===== src/rtl/logic_unit_seq.sv =====
// Multi-cycle bitwise logic unit: one SLICE-bit chunk of the selected op per clock,
// start/busy/done handshake, registered result and zero flag.

module logic_slice #(
  parameter int SLICE = 8
) (
  input  logic [2:0]       op,
  input  logic [SLICE-1:0] a,
  input  logic [SLICE-1:0] b,
  output logic [SLICE-1:0] y
);
  always_comb begin
    y = '0;
    case (op)
      3'b000: y = a & b;
      3'b001: y = a | b;
      3'b010: y = a ^ b;
      3'b011: y = ~(a | b);
      3'b100: y = a & ~b;
      3'b101: y = a | ~b;
      3'b110: y = a;
      3'b111: y = ~a;
      default: y = '0;
    endcase
  end
endmodule

module logic_unit_seq #(
  parameter int WIDTH = 32,
  parameter int SLICE = 8
) (
  input  logic             clk,
  input  logic             rst_n,
  input  logic             start,
  input  logic [2:0]       op,
  input  logic [WIDTH-1:0] a,
  input  logic [WIDTH-1:0] b,
  output logic             busy,
  output logic             done,
  output logic [WIDTH-1:0] result,
  output logic             zero
);
  // WIDTH must be a multiple of SLICE.
  localparam int NSL = WIDTH / SLICE;
  localparam int CW  = (NSL > 1) ? $clog2(NSL) : 1;

  typedef enum logic {IDLE, RUN} state_t;

  state_t                        state;
  logic [NSL-1:0][SLICE-1:0]     a_q, b_q, acc, acc_nxt;
  logic [2:0]                    op_q;
  logic [CW-1:0]                 cnt;
  logic [SLICE-1:0]              sl_y;
  logic                          last;

  // One shared slice datapath; the operand chunk is muxed by the slice counter.
  logic_slice #(.SLICE(SLICE)) u_slice (
    .op (op_q),
    .a  (a_q[cnt]),
    .b  (b_q[cnt]),
    .y  (sl_y)
  );

  assign last = (cnt == CW'(NSL - 1));

  always_comb begin
    acc_nxt      = acc;
    acc_nxt[cnt] = sl_y;
  end

  always_ff @(posedge clk or negedge rst_n) begin
    if (!rst_n) begin
      state  <= IDLE;
      a_q    <= '0;
      b_q    <= '0;
      op_q   <= '0;
      acc    <= '0;
      cnt    <= '0;
      busy   <= 1'b0;
      done   <= 1'b0;
      result <= '0;
      zero   <= 1'b0;
    end else begin
      done <= 1'b0;
      case (state)
        IDLE: begin
          if (start) begin
            a_q   <= a;
            b_q   <= b;
            op_q  <= op;
            cnt   <= '0;
            busy  <= 1'b1;
            state <= RUN;
          end
        end
        RUN: begin
          acc <= acc_nxt;
          if (last) begin
            // Completion folds in the final slice so result never shows a partial word.
            result <= acc_nxt;
            zero   <= (acc_nxt == '0);
            done   <= 1'b1;
            busy   <= 1'b0;
            state  <= IDLE;
          end else begin
            cnt <= cnt + 1'b1;
          end
        end
        default: state <= IDLE;
      endcase
    end
  end
endmodule

===== config.mk =====
export PLATFORM = ihp-sg13g2
export DESIGN_NAME = logic_unit_seq
export DESIGN_NICKNAME = d
export VERILOG_FILES = /design/src/rtl/logic_unit_seq.sv
export SDC_FILE = /design/constraint.sdc
export NUM_CORES = 1
export LEC_CHECK = 0
export BUFFER_PORTS_ARGS = -buffer_cell sg13g2_buf_2
export CAP_MARGIN = 15
export CELL_PAD_IN_SITES_DETAIL_PLACEMENT = 1
export CELL_PAD_IN_SITES_GLOBAL_PLACEMENT = 1
export CORE_ASPECT_RATIO = 1.5
export CORE_MARGIN = 24
export CORE_UTILIZATION = 51
export DETAILED_ROUTE_END_ITERATION = 16
export GPL_TIMING_DRIVEN = 0
export HOLD_SLACK_MARGIN = 0.15
export PLACE_DENSITY_LB_ADDON = 0.1
export SLEW_MARGIN = 25
export SYNTH_ARGS = -nofsm -noshare
export SYNTH_HDL_FRONTEND = slang
export SYNTH_HIERARCHICAL = 1
export SYNTH_SLANG_ARGS = --single-unit
export TNS_END_PERCENT = 100

===== constraint.sdc =====
create_clock -name clk -period 3.6 [get_ports clk]
set_input_delay 0.54 -clock clk [delete_from_list [all_inputs] [get_ports clk]]
set_output_delay 0.54 -clock clk [all_outputs]
set_load 0.02 [all_outputs]

* Word level (Yosys, flattened, before mapping)
Index checks and enable logic that the tools add are counted.
** Storage, ports and cells
- Flip-flop bits (word level) :: 137
- Latch bits :: 0
- Memory bits (writable) :: 0
- Memory bits (read-only) :: 0
- Bits of input ports :: 70
- Output and inout port bits :: 35
- Word-level logic and storage cells :: 68
- Memories kept :: 0
** Cells by class
- Add/subtract/negate cells :: 1
- Multipliers :: 0
- Divide/modulo/power cells :: 0
- $lt $le $gt $ge :: 2
- Eq/ne operators :: 11
- Shift operators :: 0
- Muxes and demuxes :: 19
- Bitwise logic cells :: 9
- Reductions and logical operators :: 7
** Operators with widths (count)
- 8-bit case mux with 8 select lines :: 1
- 8-bit binary-select mux with 2-bit select :: 2
- 32-bit bitwise mux :: 1
- 32-bit zero test :: 1
- 8-bit two-way mux :: 3
- 8-bit NOT :: 3
- 8-bit bitwise AND :: 2
- 8-bit demux with 2-bit select :: 1
- 8-bit OR :: 2
- 3-bit equality test, second input constant :: 4
- 2-bit AND reduction :: 4
- 8-bit bitwise XOR :: 1
- 3-bit by 2-bit equality test with 1-bit output, second input constant :: 2
- 1-bit two-way mux :: 6
- 2-bit two-way mux :: 2
- 2-bit != test, second input constant :: 2
- 1-bit case mux with 2 select lines :: 2
- 2-bit case mux with 2 select lines :: 1
- 3-bit by 1-bit equality test with 1-bit output, second input constant :: 1
- 3-bit zero test :: 1
- 2-bit by 3-bit less-than comparator with 1-bit output, second input constant :: 1
- 2-bit by 1-bit adder with 2-bit output, second input constant :: 1
- 2-bit equality test, second input constant :: 1
- 2-bit by 1-bit greater-or-equal comparator with 1-bit output, second input constant :: 1
- other kinds (3) :: 3

* Depth between registers and ports, before layout
Gate-level depths: netlist of run 1.
- Depth in word-level cells :: 7
- Gate-level depth with buffers :: 13
- Gate-level depth less buffers :: 9

* By module
Netlist of run 1, hierarchy kept.
** By module, submodules not included
- logic_unit_seq :: times used 1, cells each 369, area an instance 10234.9 um^2, sequential area each 6368.5 um^2
- logic_slice :: times used 1, cells each 87, area an instance 934.4 um^2, sequential area each 0.0 um^2

* Worst setup path before layout of run 1
OpenSTA, ideal clock, no wires.
- Path type :: register to register
- From :: register cnt[1]
- To :: register zero
- Setup time :: 0.117 ns
- Data arrival time :: 1.823 ns
- Slack :: 1.660 ns
- Cell stages (with the launch flop) :: 14
- Buffers on the path :: 4
- Period minus slack after synthesis :: 1.940 ns
- Cells stage by stage :: dfrbpq_1 > buf_8 > buf_4 > buf_2 > mux4_1 > nand2b_1 > and2_1 > a221oi_1 > buf_4 > nor4_1 > and2_1 > nand4_1 > nor4_2 > a21o_1
** On the way
- Cells in the longest elaborated chain, start to end :: 7
- Elaborated cells on any way between the ends :: 22
** Ends and longest elaborated chain
- from (decl) :: RTL line 52 : logic [CW-1:0] cnt;
- from (signal assigned) :: RTL line 106 : cnt <= cnt + 1'b1;
- 8-bit binary-select mux with 2-bit select (on tied branches) :: RTL line 60, 59
- 8-bit two-way mux (on tied branches) :: RTL line 60, 59
- 8-bit NOT / 8-bit OR (equally long branches)
- 8-bit OR, or another cell as far along :: RTL line 20 : 3'b101: y = a | ~b;
- 8-bit case mux with 8 select lines (*) :: RTL line 14 : case (op)
- via sl_y[5] :: RTL line 53 : logic [SLICE-1:0] sl_y;
- 32-bit bitwise mux (*) :: RTL line 68 : acc_nxt[cnt] = sl_y;
- 32-bit zero test (*) :: RTL line 101 : zero <= (acc_nxt == '0);
- to (signal assigned) :: RTL line 101
- to (decl) :: RTL line 41 : output logic zero
The timed path passes the listed nets; every way through them passes the cells marked *. The select of a mux whose other input is x is not followed.
A chain may end at the register's enable or synchronous reset.

* Worst setup path in the final report of run 1
Same ends and word-level chain as after synthesis.

==> results of run 1 <==
==> final timing paths <==
| path | to | cells past startpoint | slack [ns] | startpoint |
|---|---|---|---|---|
| max reg2reg | zero | 16 | 0.41 | cnt[1] |
| max in group asynchronous | result[3] | 4 | 2.42 | rst_n |
| min | result[5] | 1 | 0.31 | result[5] |
| min reg2reg | result[5] | 1 | 0.31 | result[5] |
| min in group asynchronous | result[5] | 2 | 0.62 | rst_n |
| max | zero | 16 | 0.41 | cnt[1] |
==> sequential cells by signal (all words and copies together), names as in the netlist <==
signal  cells
op_q        3
cnt         2
state       1
a_q        32
zero        1
b_q        32
busy        1
acc        25
done        1
result     32
==> placed cells by master (no fill, tap or decap), types with 9 or more instances in the layout <==
cell type  synthesis  layout
a21o_1            12      12
a21oi_1           10      10
a221oi_1          12      12
and2_1            11      11
buf_1              7      51
buf_16             2      18
buf_2             14     118
buf_4              9       9
buf_8              5      38
dfrbpq_1         130     130
inv_1             11      13
mux2_1           126     126
mux4_1            16      16
nand2_1           11      11
nand2b_1          11      11
nor2_1            19      19
nor3_1            17      17
o21ai_1            9       9
==> per-stage QoR <==
stage | util, % | std cells
after floorplan | - | 456
after global placement | 56.6 | 560
after detailed placement | 58.1 | 604
after CTS | 65.2 | 655
after global routing | 65.2 | 655
final | 65.2 | 655
==> synth_stat cells <==
library cell | count | area (um2)
buf_16 | 2 | 90.7
inv_2 | 1 | 7.26
buf_2 | 14 | 127
and2_1 | 11 | 99.8
nor4_2 | 1 | 21.8
nor2b_2 | 1 | 12.7
nand4_1 | 1 | 10.9
buf_4 | 9 | 131
nor2_2 | 5 | 54.4
a21o_1 | 12 | 152
mux2_1 | 126 | 2290
a21oi_1 | 10 | 90.7
a22oi_1 | 3 | 32.5
mux4_1 | 16 | 610
or2_1 | 2 | 18.1
a221oi_1 | 12 | 174
nor2b_1 | 4 | 36.3
nand2_1 | 11 | 79.8
nor3_1 | 17 | 154
buf_8 | 5 | 118
nor4_1 | 5 | 54.4
inv_1 | 11 | 59.9
buf_1 | 7 | 50.8
nand3_1 | 1 | 9.07
nor2_1 | 19 | 138
o21ai_1 | 9 | 81.6
nand2b_1 | 11 | 99.8
dfrbpq_1 | 130 | 6370
==> logic make-up (layout without fill, tap and decap cells) <==
kind of cell / Yosys count / after routing / share of synthesized area [%]
AO/OA/AOI/OAI: 46 / 46 / 4.76
buffers and inverters: 49 / 248 / 5.23
flip-flops: 130 / 130 / 57.0
AND/OR/NAND/NOR: 89 / 89 / 7.07
multiplexers: 142 / 142 / 25.9
==> power by group through the flow <==
stage	Clock, mW	Combinational, mW	Sequential [mW]
5_1_grt	1.93	2.94	3.33
2_1_floorplan	0	1.86	3.27
3_5_place_dp	0	2.71	3.28
3_3_place_gp	0	2.55	3.25
6_report	1.85	2.70	3.26
4_1_cts	1.86	2.73	3.27
==> area by class of cell <==
cell class	instances	area, um2
Buffer	37	517
Clock buffer	49	1500
Clock inverter	2	10.9
Fill cell	1194	7460
Inverter	12	67.1
Multi-Input combinational cell	277	4220
Sequential cell	130	6370
Timing Repair Buffer	148	1260
==> worst max-delay path, delay by kind of cell (launching register included) <==
family | cells | cell delay, ns
and+or+nand+nor | 5 | 0.72
buffers and inverters | 7 | 1.44
AOI/OAI and AO/OA | 3 | 0.38
muxes | 1 | 0.31
DFF | 1 | 0.21
==> routing by layer <==
metal,part of all wire [%],up-vias
Metal1,-,2166
Metal2,57,2066
Metal4,4.3,0
Metal5,0,-
Metal3,38,101
==> summary.txt, run 1 <==
Outcome
  • Status: finished, violations left
  • Failing checks: fanout limit

Route
  • Routed length per instance: 38.2 um
  • Metal4 wire len: 1080 um
  • DRT iter0 DRCs: 301
  • Length of routed wiring on Metal2: around 14000 um
  • Residual DRC: 0
  • Vias: 4333
  • Metal3 Wirelength: 9600 um
  • Pre-Repair DR Iteration Count: 4
  • Post-DRT Antenna Nets: 0
  • Vias/cell: roughly 6.6
  • WL final: roughly 25000 um

Pwr
  • Lkg Pwr: ~530 nW
  • Flop pwr share: 41.8%
  • Sw Share: 27.2%
  • Clk pwr share: a little under a quarter
  • Internal power: between 5 and 6 mW
  • Sw Pwr: about 2.1 mW
  • P per Cell Area: about 560 mW/mm2
  • Overall Power: around 7.8 mW
  • Comb pwr share: about a third
  • Worst vdd ir: between 6 and 7 mV

STA
  • Final setup TNS: 0 ns
  • Setup-violating endpoint count in the final report: 0
  • Final WS setup: ~0.4 ns
  • Final Cycle Share: 88.6%
  • Fin Hold WS: approximately 0.31 ns
  • Fmax: around 310 MHz
  • RSZ-0062 raised after global routing: false
  • Clk_skew: between 0.007 and 0.008 ns
  • Max-fanout violation count: 1
  • Count of final hold-check violations: 0
  • Worst slew margin: between 80% and 90%
  • Slew @ Worst Pin: ~0.4 ns
  • Minimum clock period: 3.19 ns
  • Fin. max-slew vios: 0

GRT
  • Metal2 usage: approximately a quarter
  • Initial antenna violation count: 0
  • Metal4 Usage GRT: less than 1%
  • Congestion Overflow GR: 0
  • Grt peak-use layer: Metal2
  • GRT Metal3 Usage: 12.2%
  • GRT Util Overall: under 10%
  • Largest net degree at the start of global routing: 17
  • First-pass GRT wire length: between 30000 and 40000 um
  • Vias in the first global route: 4797

Place
  • Post-DP HPWL: 19300 um
  • GP Congestion: ~0.53
  • IO buf count: between 100 and 150
  • DP Area: about 0.012 mm2
  • Pre-CTS setup slack: 0.375 ns

Cells and area
  • Share of layout cells above drive strength 1: between 20% and 30%
  • Final instance area: 0.0139 mm2
  • Inserted Diodes: 0
  • Net count, final: 725
  • Area growth, synth to finish: 24.9%

Clocking
  • Worst-path clk slew: 0.02 ns
  • CTS tree: built
  • Longest Clk Path Bufs: 3
  • Cts hold-fix bufs: 0
  • Root Driver: buf_8
  • Worst-Skew Late Latency: roughly 0.37 ns
  • Num CTS Buffers: between 40 and 50
  • Postcts setup bufs: 0
  • Resized cells post-CTS: 0
  • H-Tree Depth: 5
  • Clock Sink Count: 130

Critical path
  • Crit path cell chain: buf_8, buf_1, buf_4, buf_1, buf_2, buf_1, mux4_1, nand2b_1, o21ai_1, a221oi_1, buf_4, nor4_1, and2_1, nand4_1, nor4_2, a21o_1
  • Crit Path Class: flip-flop to flip-flop
  • Crit-path max cell delay: 0.34 ns
  • Setup crit start kind: flip-flop
  • Worst Path Required: 3.84 ns
  • Slowest-stage cell, CP: buf_1
  • WP data arrival: approximately 3.4 ns
  • Crit path max fanout: 8
  • Most used cell, CP: buf_1
  • Critical Path Sink Type: flip-flop

Floorplanning
  • Initial Util: 52.2%
  • Die Wd: between 150 and 200 um
  • Core area: 0.0214 mm2
  • Row count: between 40 and 50
  • Tap cells: 0
  • Die height: between 200 and 250 um
  • Num ports: approximately 110
  • Die Area: approximately 0.039 mm2

Logic synthesis
  • Post-Synthesis Cells: between 400 and 500
  • Syn avg cell area: about 24 um2
  • Distinct cells, synth: 28
  • Flops & latches, synth: 130
  • Synth Warn #: 4
  • Mapped Area: roughly 0.011 mm2
  • Post-synthesis sequential area ratio: between 50% and 60%
  • Synth Net Count: 526

Min path
  • Hold crit path type: flip-flop to flip-flop

Job
  • Max-Cap Viols: 0
Power figures use the tool's default switching activity.
==> run 2: changes to the inputs <==
--- a/config.mk
+++ b/config.mk
@@ -9,9 +9,9 @@
 export CAP_MARGIN = 15
 export CELL_PAD_IN_SITES_DETAIL_PLACEMENT = 1
 export CELL_PAD_IN_SITES_GLOBAL_PLACEMENT = 1
-export CORE_ASPECT_RATIO = 1.5
+export CORE_ASPECT_RATIO = 0.5
 export CORE_MARGIN = 24
-export CORE_UTILIZATION = 51
+export CORE_UTILIZATION = 48
 export DETAILED_ROUTE_END_ITERATION = 16
 export GPL_TIMING_DRIVEN = 0
 export HOLD_SLACK_MARGIN = 0.15
==> constraint.sdc (replaced) <==
create_clock -name clk -period 3.31 [get_ports clk]
set_input_delay 0.662 -clock clk [delete_from_list [all_inputs] [get_ports clk]]
set_output_delay 0.662 -clock clk [all_outputs]
set_load 0.02 [all_outputs]
==> summary.txt, run 2 (synthesized netlist as in run 1, its figures left out) <==
Route
  • Vias/cell: 6.44 (-2.6%)
  • Residual DRC: 0 (unchanged)
  • DRT iter0 DRCs: 140 (-53%)
  • Pre-Repair DR Iteration Count: 4 (unchanged)
  • Vias: 4219 (-2.6%)
  • Post-DRT Antenna Nets: 0 (unchanged)
  • WL final: 24100 um (-3.6%)
  • Routed length per instance: 36.9 um (-3.6%)

Floorplanning
  • Die height: 156 um (-32%)
  • Initial Util: 50.8% (-1.4 points)
  • Die Wd: 264 um (+56%)
  • Die Area: 0.0411 mm2 (+6.2%)
  • Num ports: 105 (unchanged)
  • Row count: 27 (-43%)
  • Tap cells: 0 (unchanged)
  • Core area: 0.0220 mm2 (+2.8%)

Critical path
  • R2R setup slack: 0.27 ns (-0.14 ns)
  • R2r endpoint: zero
  • Worst R2R Start: cnt[1]
  • Critical Path Sink Type: flip-flop
  • Crit path max fanout: 8 (unchanged)
  • Setup crit start kind: flip-flop
  • FF-to-FF path depth: 16 (unchanged)
  • Crit path from: cnt[1]
  • Crit path cell chain: buf_8, buf_1, buf_4, buf_2, buf_2, buf_1, mux4_1, nand2b_1, o21ai_1, a221oi_1, buf_1, nor2_1, a21o_1, a221oi_1, nor4_2, a21o_1
  • Crit-path max cell delay: 0.36 ns (+0.02 ns)
  • Critical path's top delay family: buffers and inverters
  • Slowest-stage cell, CP: mux4_1
  • WP buf/inv: 7 (unchanged)
  • Worst Path Required: 3.57 ns (-0.27 ns)
  • Crit Path Class: flip-flop to flip-flop
  • Stages on worst setup path: 16 (unchanged)
  • WP data arrival: 3.29 ns (-0.14 ns)
  • Crit path to: zero
  • Most used cell, CP: buf_1

Cells and area
  • Net count, final: 725 (unchanged)
  • Most frequent cells in the layout: dfrbpq_1, mux2_1, buf_2, buf_1, buf_8
  • Final core occ: 63.4% (-1.7 points)
  • Most common cell after layout, fill and taps aside: dfrbpq_1
  • Area growth, synth to finish: 24.9% (about the same)
  • Largest registers: a_q (32), b_q (32), result (32)
  • Inserted Diodes: 0 (unchanged)
  • Share of layout cells above drive strength 1: 29.3% (+0.15 points)
  • Fillers: 1214 (+1.7%)

STA
  • Max-fanout violation count: 1 (unchanged)
  • Final setup TNS: 0 ns (unchanged)
  • Count of final hold-check violations: 0 (unchanged)
  • Setup-violating endpoint count in the final report: 0 (unchanged)
  • Clk_skew: 0.00969 ns (+0.00239 ns)
  • RSZ-0062 raised after global routing: false
  • Final Cycle Share: 91.8% (+3.2 points)
  • Fin. max-slew vios: 0 (unchanged)
  • Minimum clock period: 3.04 ns (-0.150 ns)
  • Slew @ Worst Pin: 0.395 ns (+0.00458 ns)
  • Fmax: 329 MHz (+4.9%)
  • Worst slew margin: 84.3% (-0.18 points)

Min path
  • Hold crit path type: flip-flop to flip-flop

GRT
  • Congestion Overflow GR: 0 (unchanged)
  • GRT Util Overall: 8.00% (-1.0 points)
  • Largest net degree at the start of global routing: 17 (unchanged)
  • Vias in the first global route: 4866 (+1.4%)
  • First-pass GRT wire length: 36900 um (-2.3%)
  • Initial antenna violation count: 0 (unchanged)

Clocking
  • Longest Clk Path Bufs: 3 (unchanged)
  • Worst-path clk slew: 0.03 ns (about the same)
  • Root Driver: buf_8
  • CTS tree: built
  • Worst-Skew Late Latency: 0.37 ns (about the same)
  • Num CTS Buffers: 49 (unchanged)
  • H-Tree Depth: 5 (unchanged)
  • Clock Sink Count: 130 (unchanged)

Place
  • IO buf count: 104 (unchanged)
  • Post-DP HPWL: 17900 um (-7.4%)
  • GP Congestion: 0.543 (+2.7%)

Job
  • Max-Cap Viols: 0 (unchanged)

Outcome
  • Failing checks: fanout limit
  • Status: finished, violations left
[run 2: changes by cell type in the layout (fill, tap and decap cells not counted)]
cell | previous run | this run
buf_1 | 51 | 50
buf_2 | 118 | 119
[run 2: cell type report]
type	count	area (um2)	area share, %
Multi-Input combinational cell	277	4220	30.2
Sequential cell	130	6370	45.7
Clock inverter	2	10.9	0.0780
Timing Repair Buffer	148	1260	9.07
Buffer	37	517	3.71
Inverter	12	67.1	0.481
Clock buffer	49	1500	10.8
[run 2: worst min path at each step]
| stage | to | cells after the start | start |
|---|---|---|---|
| after CTS | busy | 1 | busy |
| after global routing | b_q[18] | 1 | b_q[18] |
| after detailed placement | busy | 1 | busy |
| after global placement | busy | 1 | busy |
| final | result[7] | 1 | result[7] |
| after floorplan | op_q[1] | 1 | op_q[1] |
[run 2: per-layer routing]
layer	global-route usage, %	part of all wire [%]	wire [um]	vias to the layer above
Metal1	-	-	-	2168
Metal2	20.1	56	13400	2014
Metal3	12.7	44	10600	33
Metal4	0.0322	0.53	127	4
Metal5	0	0.017	4	-
[run 2: stage by stage]
step	setup slack [ns]	area, um2	hold WS (ns)	cells
2_1_floorplan	1.37	11200	0.298	456
3_3_place_gp	0.806	12100	0.299	560
3_5_place_dp	0.0965	12400	0.304	604
4_1_cts	0.107	13900	0.311	655
5_1_grt	0.0866	13900	0.322	655
6_report	0.271	13900	0.312	655
[run 2: timing repair]
item,CTS,global route
resized for setup,0,1
endpoints found under the setup margin,0,1
hold buffers,0,0
setup buffers,0,0
Power of run 2 is not shown: default switching activity piles up to over one toggle a cycle in this logic, so the estimate is an artifact.
